<file path="src/rtl/btb_predict_ctrl.sv">
// Direct-mapped branch target buffer with 2-bit saturating counters, an init sweep after reset,
// and registered predictions. Optional macro BTB_BYPASS_EN forwards a same-index update into the lookup.
module btb_predict_ctrl #(
  parameter int         ENTRIES  = 16,
  parameter int         IDX_W    = 4,
  parameter logic [1:0] INIT_CNT = 2'b01
) (
  input  logic        clk,
  input  logic        rst,
  input  logic        if_valid,
  input  logic [31:0] if_pc,
  output logic        pred_valid,
  output logic        pred_hit,
  output logic        pred_taken,
  output logic [1:0]  pred_history,
  output logic [31:0] pred_target,
  input  logic        ex_valid,
  input  logic [31:0] ex_pc,
  input  logic        ex_taken,
  input  logic [31:0] ex_target,
  output logic        ready
);
  localparam int TAG_W = 32 - IDX_W - 2;

  typedef enum logic {INIT = 1'b0, RUN = 1'b1} state_t;

  state_t           state;
  logic [IDX_W-1:0] sweep;

  logic             tbl_valid  [ENTRIES];
  logic [TAG_W-1:0] tbl_tag    [ENTRIES];
  logic [31:0]      tbl_target [ENTRIES];
  logic [1:0]       tbl_cnt    [ENTRIES];

  logic [IDX_W-1:0] if_idx, ex_idx;
  logic [TAG_W-1:0] if_tag, ex_tag;
  logic             unused_pc_bits;

  assign if_idx         = if_pc[IDX_W+1:2];
  assign if_tag         = if_pc[31:IDX_W+2];
  assign ex_idx         = ex_pc[IDX_W+1:2];
  assign ex_tag         = ex_pc[31:IDX_W+2];
  assign unused_pc_bits = ^{if_pc[1:0], ex_pc[1:0]};

  // Next contents of the entry addressed by the EX update.
  logic             ex_hit, upd_we;
  logic [TAG_W-1:0] upd_tag;
  logic [31:0]      upd_target;
  logic [1:0]       upd_cnt;

  always_comb begin
    ex_hit     = tbl_valid[ex_idx] && (tbl_tag[ex_idx] == ex_tag);
    upd_we     = 1'b0;
    upd_tag    = tbl_tag[ex_idx];
    upd_target = tbl_target[ex_idx];
    upd_cnt    = tbl_cnt[ex_idx];
    if (state == RUN && ex_valid) begin
      if (ex_hit) begin
        upd_we = 1'b1;
        if (ex_taken) begin
          upd_cnt    = (tbl_cnt[ex_idx] == 2'b11) ? 2'b11 : tbl_cnt[ex_idx] + 2'b01;
          upd_target = ex_target;
        end else begin
          upd_cnt = (tbl_cnt[ex_idx] == 2'b00) ? 2'b00 : tbl_cnt[ex_idx] - 2'b01;
        end
      end else if (ex_taken) begin
        upd_we     = 1'b1;
        upd_tag    = ex_tag;
        upd_target = ex_target;
        upd_cnt    = 2'b10;
      end
    end
  end

  logic             look_valid, look_hit;
  logic [TAG_W-1:0] look_tag;
  logic [31:0]      look_target;
  logic [1:0]       look_cnt;

  always_comb begin
    look_valid  = tbl_valid[if_idx];
    look_tag    = tbl_tag[if_idx];
    look_target = tbl_target[if_idx];
    look_cnt    = tbl_cnt[if_idx];
`ifdef BTB_BYPASS_EN
    // Only an update that actually writes is forwarded.
    if (upd_we && (ex_idx == if_idx)) begin
      look_valid  = 1'b1;
      look_tag    = upd_tag;
      look_target = upd_target;
      look_cnt    = upd_cnt;
    end
`endif
    look_hit = (state == RUN) && look_valid && (look_tag == if_tag);
  end

  // Table storage has no reset; the INIT sweep establishes every entry.
  always_ff @(posedge clk) begin
    if (!rst) begin
      if (state == INIT) begin
        tbl_valid[sweep]  <= 1'b0;
        tbl_tag[sweep]    <= '0;
        tbl_target[sweep] <= '0;
        tbl_cnt[sweep]    <= INIT_CNT;
      end else if (upd_we) begin
        tbl_valid[ex_idx]  <= 1'b1;
        tbl_tag[ex_idx]    <= upd_tag;
        tbl_target[ex_idx] <= upd_target;
        tbl_cnt[ex_idx]    <= upd_cnt;
      end
    end
  end

  always_ff @(posedge clk) begin
    if (rst) begin
      state        <= INIT;
      sweep        <= '0;
      ready        <= 1'b0;
      pred_valid   <= 1'b0;
      pred_hit     <= 1'b0;
      pred_taken   <= 1'b0;
      pred_history <= 2'b00;
      pred_target  <= 32'h0;
    end else begin
      ready <= (state == RUN);
      case (state)
        INIT: begin
          sweep <= sweep + 1'b1;
          if (sweep == IDX_W'(ENTRIES - 1)) state <= RUN;
        end
        RUN:     state <= RUN;
        default: state <= INIT;
      endcase
      pred_valid <= if_valid;
      if (if_valid) begin
        pred_hit     <= look_hit;
        pred_taken   <= look_hit && look_cnt[1];
        pred_history <= look_hit ? look_cnt : 2'b00;
        pred_target  <= look_hit ? look_target : 32'h0;
      end
    end
  end
endmodule
</file>
<file path="config.mk">
export PLATFORM = asap7
export DESIGN_NAME = btb_predict_ctrl
export DESIGN_NICKNAME = d
export VERILOG_FILES = /design/src/rtl/btb_predict_ctrl.sv
export SDC_FILE = /design/constraint.sdc
export NUM_CORES = 1
export LEC_CHECK = 0
export BUFFER_PORTS_ARGS = -buffer_cell BUFx2_ASAP7_75t_R
export CORE_MARGIN = 1
export CORE_UTILIZATION = 60
export CORNER = BC
export CTS_CLUSTER_SIZE = 20
export DETAILED_ROUTE_END_ITERATION = 6
export PLACE_DENSITY = 0.86
export SLEW_MARGIN = 15
export SYNTH_ARGS = -nofsm -noshare
export SYNTH_HDL_FRONTEND = slang
export SYNTH_SLANG_ARGS = --single-unit
</file>
<file path="constraint.sdc">
# times in ps, capacitances in fF
create_clock -name clk -period 400 [get_ports clk]
set_input_delay 20 -clock clk [delete_from_list [all_inputs] [get_ports clk]]
set_output_delay 20 -clock clk [all_outputs]
set_load 5 [all_outputs]
</file>
==> results of run 1 <==
==> flip-flops by register name, summed over array words and instances (netlist names) <==
name	flops
pred_history	1
pred_valid	1
sweep	4
state	1
tbl_target	512
ready	1
tbl_cnt	32
pred_taken	1
pred_target	32
tbl_tag	416
pred_hit	1
tbl_valid	16
==> cell usage after synthesis, drive strengths merged <==
| cell | count |
|---|---|
| NOR3 | 3 |
| AO22 | 32 |
| AO21 | 763 |
| OR5 | 6 |
| OAI22 | 289 |
| AO221 | 2 |
| AO32 | 2 |
| AND5 | 8 |
| OA33 | 14 |
| OA31 | 2 |
| NAND3 | 8 |
| AND3 | 198 |
| OR2 | 23 |
| OR3 | 287 |
| OAI21 | 20 |
| OA211 | 633 |
| NAND2 | 719 |
| AOI221 | 1 |
| AND4 | 22 |
| OA22 | 2 |
| AO33 | 5 |
| AOI22 | 8 |
| DFFHQN | 1018 |
| BUF | 602 |
| OA21 | 174 |
| AOI21 | 35 |
| AND2 | 219 |
| NOR2 | 584 |
| INV | 589 |
| AO31 | 3 |
| AO211 | 1 |
| XOR2 | 2 |
| AOI211 | 11 |
| OR4 | 16 |
| XNOR2 | 22 |
==> layout make-up <==
type / count / share of cell area
clock buffers: 62 / 0.0226
multi-input cells: 4114 / 0.498
clock inverters: 4 / 0.00231
well taps: 333 / 0.0118
inverters: 589 / 0.0315
repair buffers: 615 / 0.0726
flip-flops and latches: 1018 / 0.362
==> layer usage <==
layer | vias to the layer above | GRT usage
M7 | - | 0.00134
M1 | 21600 | -
M3 | 5535 | 0.328
M5 | 20 | 0.0349
M2 | 31300 | 0.365
M4 | 567 | 0.0466
M6 | 4 | 0.0000427
==> worst max-delay path, cell delays in order, from the launching register on <==
cell and delay (ps):
DFFHQNx1 48, NAND2x1 8, OA211x2 27, OR3x1 28, NAND3x1 18, AO31x2 18
AND5x1 35, AND3x1 30, AO31x2 36, BUFx3 25, OA21x2 18, AOI21x1 6
BUFx2 17, BUFx3 19, OAI22x1 12
==> per-stage QoR <==
stage	utilization	power (W)	worst slack, ps	cell area, um^2	std cells
after floorplan	-	0.00664	16.8	779	6323
after CTS	0.636	0.00949	31.2	821	6735
after global placement	0.610	0.00682	8.34	788	6492
after detailed placement	0.610	0.00685	3.64	788	6492
final	0.636	0.00954	23.2	821	6735
after global routing	0.636	0.00971	23.1	821	6735
==> cells by family after synthesis <==
| family | after synthesis | synth area share |
|---|---|---|
| AND/OR/NAND/NOR | 2093 | 0.238 |
| XOR/XNOR | 24 | 0.00494 |
| flip-flops | 1018 | 0.381 |
| buffers and inverters | 1191 | 0.0949 |
| AO/OA/AOI/OAI | 1997 | 0.281 |
==> where the power goes <==
part | switching (W) | leakage [nW] | total [W] | internal (W)
registers | 0.000374 | 146 | 0.00488 | 0.00451
logic | 0.000862 | 397 | 0.00192 | 0.00106
clock network | 0.00137 | 19.7 | 0.00274 | 0.00137
==> how the worst min path moves through the flow <==
stage | cells past startpoint | slack (ps) | endpoint
after detailed placement | 2 | 33 | state
after global placement | 2 | 33 | state
final | 5 | 5 | tbl_target[1][23]
after CTS | 6 | 0.2 | tbl_tag[2][4]
after global routing | 5 | 3 | tbl_target[2][17]
after floorplan | 1 | 15 | state
==> results.ini, run 1 <==
[floorplan]
die_width_um = 38.0
die_y_um = 38.0
num_io_pins = 139
initial_utilization = 0.603
rows = 133
core_um2 = 1290
die_area_um2 = 1450

[setup_path]
critPathKind = reg2reg
crit_end = tbl_tag[7][24]
required_ps = 465
reg2reg_from = tbl_tag[3][7]
worst_setup_path_start_kind = register
arrival_ps = 442
reg2reg_to = tbl_tag[7][24]
rr_worst_depth = 14
crit_start = tbl_tag[3][7]
cp-end-kind = register
reg2reg_slack_ps = 23
cp_max_fo = 9

[timing]
finalHoldViolations = 0
rsz0062_at_grt = false
worst_hold_slack_ps = 4.71
finalCriticalPeriod_ps = 377
skew_ps = 17.0
final_max_slew_viol_count = 131
max_freq_mhz = 2650
totalNegativeSetupSlack_ps = 0
post-route-period-util = 0.942
setup_violations = 0
worst_slew_pin_slew_ps = 396
relSlewSlack = -0.237

[power_and_ir_drop]
power_density_nw_per_um2 = 11600
leakage_nw = 563
peakVddDrop_v = 0.00725

[clock_network]
cts_resized = 0
clk_path_buf_depth = 3
clock_sinks = 1018
root_buffer = BUFx8
cts_tree = built
cts_buffers = 57
clkTransAtPathRegs_ps = 14
holdBufCountCts = 177
postCtsSetupBuffers = 0
clock_latency_ps = 92
h-tree-depth = 2

[synth]
ys_warn_count = 1
ys_seq_elements = 1018
syn_avg_cell_area_um2 = 0.123
ys_types = 42
synth_area_leaders = DFFHQNx1 (38%), OA211x2 (9.5%), AO21x1 (8.6%), NAND2x1 (8.0%), NOR2x1 (6.6%)
yosysTopAreaCell = DFFHQNx1
synthCells = 6323
seq_area_frac_synth = 0.381
yosys.area.top_type_share = 0.381
synth.cell_area_um2 = 779
synth_fp_nets = 6424

[cells_and_area]
syn_to_final_growth_pct = 5.34
final_net_count = 6496
seqCellArea_um2 = 297
nFillCells = 6043
final_cell_mix = DFFHQNx1 (1018), AO21x1 (763), NAND2x1 (713), OA211x2 (633), INVx1 (585)
antenna_cells = 0
multi_input_area_um2 = 409
mostFrequentLayoutCell = DFFHQNx1
drive_gt1_frac = 0.280

[detailed_routing]
wl_per_cell_um = 2.95
via_count = 59000
ant_nets = 0
dr.pass1.iters = 6
maxUsedRoutingLayer = M7
wl_m3_mm = 9.59
drt-total-wl_mm = 19.9
routed-wl-m4_mm = 3.59
drt-initial-drc-count = 1599
drc = 0
m2_length_mm = 5.94
viasPerCell = 8.76

[global_routing]
grt_util_all_layers = 0.159
grt_overflow_total = 0
grt_max_degree = 134
grt_pass1_wl_mm = 29.1
grt_pass1_vias = 51400

[run_status]
status = complete, but fails checks
violations = slew limit

[placement]
dpl.hpwl_mm = 12.6
port_buffers = 134
place.gp.congestion = 0.630

[hold_path]
min_from = ex_target[23]
holdCritPathClass = in2reg

[job]
maxCapViolations = 0

Power figures use the tool's default switching activity.
==> run 2, diff against run 1 <==
CAP_MARGIN = 30   (was unset)
CELL_PAD_IN_SITES_DETAIL_PLACEMENT = 1   (was unset)
CELL_PAD_IN_SITES_GLOBAL_PLACEMENT = 1   (was unset)
CORE_UTILIZATION = 50   (was 60)
PLACE_DENSITY = 0.89   (was 0.86)
SETUP_SLACK_MARGIN = 5.0   (was unset)
==> results.ini, run 2 (synthesized netlist as in run 1, its figures left out) <==
[global_routing]
grt_max_degree = 109  ; -19%
grt_util_all_layers = 0.151  ; -0.00848
grt_pass1_vias = 55500  ; +7.9%
grt_overflow_total = 0  ; unchanged
grt_pass1_wl_mm = 32.5  ; +12%

[detailed_routing]
drt-initial-drc-count = 1449  ; -9.4%
ant_nets = 0  ; unchanged
viasPerCell = 8.82  ; +0.67%
drc = 0  ; unchanged
wl_per_cell_um = 3.24  ; +9.8%
m2_length_mm = 7.26  ; +22%
dr.pass1.iters = 5  ; -1
drt-total-wl_mm = 22.2  ; +12%
maxUsedRoutingLayer = M6
routed-wl-m4_mm = 3.39  ; -5.7%
wl_m3_mm = 11.1  ; +15%
via_count = 60500  ; +2.6%

[floorplan]
die_area_um2 = 1720  ; +19%
num_io_pins = 139  ; unchanged
core_um2 = 1540  ; +19%
initial_utilization = 0.505  ; -0.0985
die_y_um = 41.5  ; +9.0%
die_width_um = 41.5  ; +9.0%
rows = 145  ; +9.0%

[setup_path]
worst_setup_path_start_kind = register
crit_chain = NAND2x1 -> OA211x2 -> OA33x2 -> NAND2x1 -> XNOR2x2 -> BUFx3 -> NOR3x1 -> AND5x1 -> AO31x2 -> BUFx6f -> OA21x2 -> AOI21x1 -> BUFx2 -> BUFx6f -> BUFx2 -> OAI22x1
worst-path-buf-inv = 5  ; +2
required_ps = 473  ; +8 ps
critPathTopFamily = compound AO/OA/AOI/OAI gates
slowest_stage = DFFHQNx1
arrival_ps = 468  ; +26 ps
cp_max_fo = 14  ; +5
critPathKind = reg2reg
critPathMaxStageDelay_ps = 47  ; about the same
cp-end-kind = register

[placement]
dpl_cell_area_um2 = 795  ; +0.94%
dp.cells = 6589  ; +1.5%
dpl.hpwl_mm = 14.4  ; +15%
place.gp.congestion = 0.608  ; -3.5%
dp_slack_ps = -4.38  ; -8.02 ps
port_buffers = 134  ; unchanged

[clock_network]
cts_tree = built
clock_sinks = 1018  ; unchanged
cts_buffers = 57  ; unchanged
h-tree-depth = 2  ; unchanged
clock_latency_ps = 94  ; +2 ps
clkTransAtPathRegs_ps = 16  ; +2 ps
root_buffer = BUFx8
clk_path_buf_depth = 3  ; unchanged
cts_resized = 0  ; unchanged

[timing]
finalCriticalPeriod_ps = 395  ; +18.6 ps
skew_ps = 19.4  ; +2.46 ps
setup_violations = 0  ; unchanged
relSlewSlack = 0.205  ; +0.442
finalHoldViolations = 0  ; unchanged
rsz0062_at_grt = false
totalNegativeSetupSlack_ps = 0  ; unchanged
worst_slew_pin_slew_ps = 254  ; -142 ps
max_freq_mhz = 2530  ; -4.7%
final_max_slew_viol_count = 0  ; -100%
fin_ws_ps = 4.65  ; -18.6 ps
post-route-period-util = 0.988  ; +0.0465

[hold_path]
holdCritPathClass = in2reg

[cells_and_area]
syn_to_final_growth_pct = 6.57
design_area_um2 = 831  ; +1.2%
final_net_count = 6589  ; +1.4%
top_regs = tbl_target: 512 flops, tbl_tag: 416 flops
instances_no_fill = 6863  ; +1.9%
largest_register_ffs = 512  ; unchanged
antenna_cells = 0  ; unchanged
final_cell_mix = DFFHQNx1 (1018), AO21x1 (763), NAND2x1 (713), OA211x2 (633)
top_register = tbl_target
mostFrequentLayoutCell = DFFHQNx1
drive_gt1_frac = 0.291  ; +0.0110

[power_and_ir_drop]
peakVddDrop_v = 0.00603  ; -17%
power_density_nw_per_um2 = 11600  ; -0.34%
leakage_nw = 573  ; +1.8%
power_w = 0.00962  ; +0.83%

[job]
maxCapViolations = 0  ; unchanged

[run_status]
status = finished clean

run 2: cell types whose count changed in the layout (fill, tap and decap cells not counted), sizes merged:
cell     change
CKINVDC      -1
BUF         +98
INV          +1
run 2: through the flow:
step	util	hold slack [ps]
after global placement	0.515	32.6
after detailed placement	0.515	32.9
after CTS	0.537	0.348
after global routing	0.538	3.13
after floorplan	-	14.7
final	0.538	5.32
run 2: cell type report:
| type | count | area, um^2 |
|---|---|---|
| clock buffers | 67 | 18.8 |
| clock inverters | 4 | 1.53 |
| fillers | 10500 | 713 |
| inverters | 589 | 25.9 |
| multi-input cells | 4114 | 409 |
| flip-flops and latches | 1018 | 297 |
| well taps | 363 | 10.6 |
| repair buffers | 708 | 68.4 |
run 2: worst paths after layout:
check	depth (start not counted)	from	endpoint	slack, ps
max	16	tbl_tag[7][1]	tbl_tag[8][24]	5
min	5	ex_target[31]	tbl_target[15][31]	5
max reg2reg	16	tbl_tag[7][1]	tbl_tag[8][24]	5
min reg2reg	1	tbl_tag[0][14]	tbl_tag[0][14]	36
run 2: metal layers:
| layer | vias to the layer above | GRT usage |
|---|---|---|
| M2 | 33600 | 0.343 |
| M3 | 4796 | 0.321 |
| M1 | 21800 | - |
| M7 | - | 0 |
| M6 | 0 | 0 |
| M4 | 413 | 0.0410 |
| M5 | 4 | 0.0232 |
run 2: where the power goes:
group / switching [W] / internal (W) / leakage (nW)
Combinational: 0.000896 / 0.00107 / 407
Clock: 0.00139 / 0.00138 / 19.7
Sequential: 0.000380 / 0.00451 / 146
Total: 0.00267 / 0.00695 / 573
run 2: repair_timing:
item | 4_1_cts | 5_1_grt
setup buffers | 0 | 10
hold buffers | 193 | 0
endpoints found under the setup margin | 0 | 16
endpoints found under the hold margin | 949 | 0
run 2: worst min-delay path, delay by kind of cell:
family / cells / cell delay, ps
buf+inv: 3 / 37
compound gates: 1 / 19
simple gates: 1 / 24
==> run 3, diff against run 2 <==
CTS_BUF_LIST = BUFx16f_ASAP7_75t_R   (was unset)
==> results.ini, run 3 (synthesized netlist as in run 1, its figures left out) <==
[power_and_ir_drop]
power_density_nw_per_um2 = 11700  ; +0.61%
p_int_w = 0.00693  ; -0.30%
peakVddDrop_v = 0.00798  ; +32%
p_clk_frac = 0.288  ; about the same
p_comb_frac = 0.203  ; about the same
sw_frac_of_total = 0.278  ; +0.000891
p_sw_w = 0.00267  ; +0.14%
sequentialPowerShare = 0.509  ; about the same
leakage_nw = 568  ; -0.88%

[setup_path]
reg2reg_to = tbl_tag[1][24]
cp_max_fo = 14  ; unchanged
reg2reg_slack_ps = 18  ; +14 ps
critPathMaxStageDelay_ps = 48  ; about the same
arrival_ps = 436  ; -32 ps
worst_setup_path_start_kind = register
slowest_stage = DFFHQNx1
crit_chain = NAND2x1 -> OA211x2 -> AO21x1 -> OA21x2 -> OR3x1 -> BUFx3 -> AOI21x1 -> AND5x1 -> AO31x2 -> BUFx6f -> OA21x2 -> AOI21x1 -> BUFx2 -> BUFx6f -> OAI22x1
required_ps = 454  ; -18 ps
critPathKind = reg2reg
reg2reg_from = tbl_tag[15][24]
rr_worst_depth = 15  ; -1
cp-end-kind = register

[clock_network]
clock_sinks = 1018  ; unchanged
cts_buffers = 57  ; unchanged
cts_tree = built
clock_latency_ps = 81  ; -13 ps
postCtsSetupBuffers = 0  ; unchanged
holdBufCountCts = 112  ; -42%
clk_path_buf_depth = 3  ; unchanged
cts_resized = 0  ; unchanged
clkTransAtPathRegs_ps = 15  ; about the same
root_buffer = BUFx16f
h-tree-depth = 2  ; unchanged

[placement]
port_buffers = 134  ; unchanged
dpl.hpwl_mm = 14.4  ; unchanged
dp.cells = 6589  ; unchanged
dpl_cell_area_um2 = 795  ; unchanged
place.gp.congestion = 0.608  ; unchanged
dp_slack_ps = -4.38  ; unchanged

[cells_and_area]
final_cell_mix = DFFHQNx1 (1018), AO21x1 (763), NAND2x1 (713), OA211x2 (633), INVx1 (592)
multi_input_area_um2 = 409  ; unchanged
drive_gt1_frac = 0.280  ; -0.0112
seqCellArea_um2 = 297  ; unchanged
largest_register_ffs = 512  ; unchanged
mostFrequentLayoutCell = DFFHQNx1
final_util = 0.534  ; -0.00421
syn_to_final_growth_pct = 5.74
instances_no_fill = 6773  ; -1.3%
top_regs = tbl_target: 512 flops, tbl_tag: 416 flops
design_area_um2 = 824  ; -0.78%
top_register = tbl_target
final_net_count = 6499  ; -1.4%
antenna_cells = 0  ; unchanged
nFillCells = 10400  ; -0.42%

[detailed_routing]
m2_length_mm = 7.27  ; +0.21%
drt-initial-drc-count = 1581  ; +9.1%
drc = 0  ; unchanged
via_count = 59600  ; -1.6%
routed-wl-m4_mm = 3.27  ; -3.6%
wl_per_cell_um = 3.24  ; about the same
ant_nets = 0  ; unchanged
drt-total-wl_mm = 22.0  ; -1.2%
viasPerCell = 8.80  ; -0.24%
dr.pass1.iters = 5  ; unchanged
wl_m3_mm = 10.9  ; -1.4%

[timing]
setup_violations = 0  ; unchanged
relSlewSlack = 0.244  ; +0.0390
finalHoldViolations = 0  ; unchanged
rsz0062_at_grt = false
skew_ps = 16.4  ; -3.06 ps
max_freq_mhz = 2620  ; +3.6%
finalCriticalPeriod_ps = 382  ; -13.6 ps
worst_slew_pin_slew_ps = 242  ; -12.5 ps
final_max_slew_viol_count = 0  ; unchanged
fin_ws_ps = 18.2  ; +13.6 ps
post-route-period-util = 0.954  ; -0.0340

[global_routing]
grt_pass1_vias = 54900  ; -1.1%
grt_pass1_wl_mm = 32.1  ; -1.1%
grt_util_all_layers = 0.149  ; -0.00174
grt_max_degree = 109  ; unchanged
grt_overflow_total = 0  ; unchanged

[hold_path]
holdCritPathClass = in2reg
min_to = tbl_target[2][28]
min_path_cells = 4  ; -1
min_from = ex_target[28]

[floorplan]
die_width_um = 41.5  ; unchanged
die_y_um = 41.5  ; unchanged
num_io_pins = 139  ; unchanged
initial_utilization = 0.505  ; unchanged
die_area_um2 = 1720  ; unchanged
rows = 145  ; unchanged
core_um2 = 1540  ; unchanged

[run_status]
status = finished clean

[job]
maxCapViolations = 0  ; unchanged

## run 3: worst max-delay path by stage
stage | startpoint | slack (ps) | end | depth (start not counted)
2_1_floorplan | ex_pc[2] | 17 | tbl_tag[9][23] | 18
3_3_place_gp | ex_pc[2] | -3 | tbl_tag[7][5] | 14
3_5_place_dp | ex_pc[2] | -4 | tbl_tag[13][23] | 14
4_1_cts | tbl_tag[15][1] | 24 | tbl_tag[1][24] | 15
5_1_grt | tbl_tag[15][1] | 15 | tbl_tag[2][24] | 15
6_report | tbl_tag[15][24] | 18 | tbl_tag[1][24] | 15
## run 3: power groups by stage
stage	clock, W	sequential [W]	combinational (W)
6_report	0.00276	0.00489	0.00195
5_1_grt	0.00286	0.00491	0.00201
4_1_cts	0.00275	0.00489	0.00192
3_5_place_dp	0	0.00501	0.00188
3_3_place_gp	0	0.00500	0.00185
2_1_floorplan	0	0.00499	0.00165
## run 3: metal layers
metal	GRT usage	part of all wire	vias up
M1	-	-	21600
M2	0.342	0.33	33200
M3	0.317	0.50	4442
M4	0.0394	0.15	380
M5	0.0225	0.023	0
M6	0	0	0
M7	0	0	-
## run 3: final cells by class
| cell class | instances | area share |
|---|---|---|
| timing repair buffer | 618 | 0.0748 |
| sequential | 1018 | 0.360 |
| multi-input combinational | 4114 | 0.496 |
| clock buffer | 58 | 0.0226 |
| clock inverter | 13 | 0.00235 |
| tap | 363 | 0.0128 |
| inverter | 589 | 0.0314 |
## run 3: through the flow
step           total power [W]  hold WS (ps)  setup TNS (ps)
5_1_grt                0.00978          6.43               0
3_5_place_dp           0.00689          32.9            -276
2_1_floorplan          0.00664          14.7               0
6_report               0.00960          10.2               0
4_1_cts                0.00957         0.560               0
3_3_place_gp           0.00685          32.6           -21.2
## run 3: worst max-delay path, delay by kind of cell (launching register included)
| family | cells | cell delay (ps) |
|---|---|---|
| DFF | 1 | 48 |
| AOI/OAI and AO/OA | 8 | 139 |
| and+or+nand+nor | 3 | 75 |
| buffers and inverters | 4 | 77 |
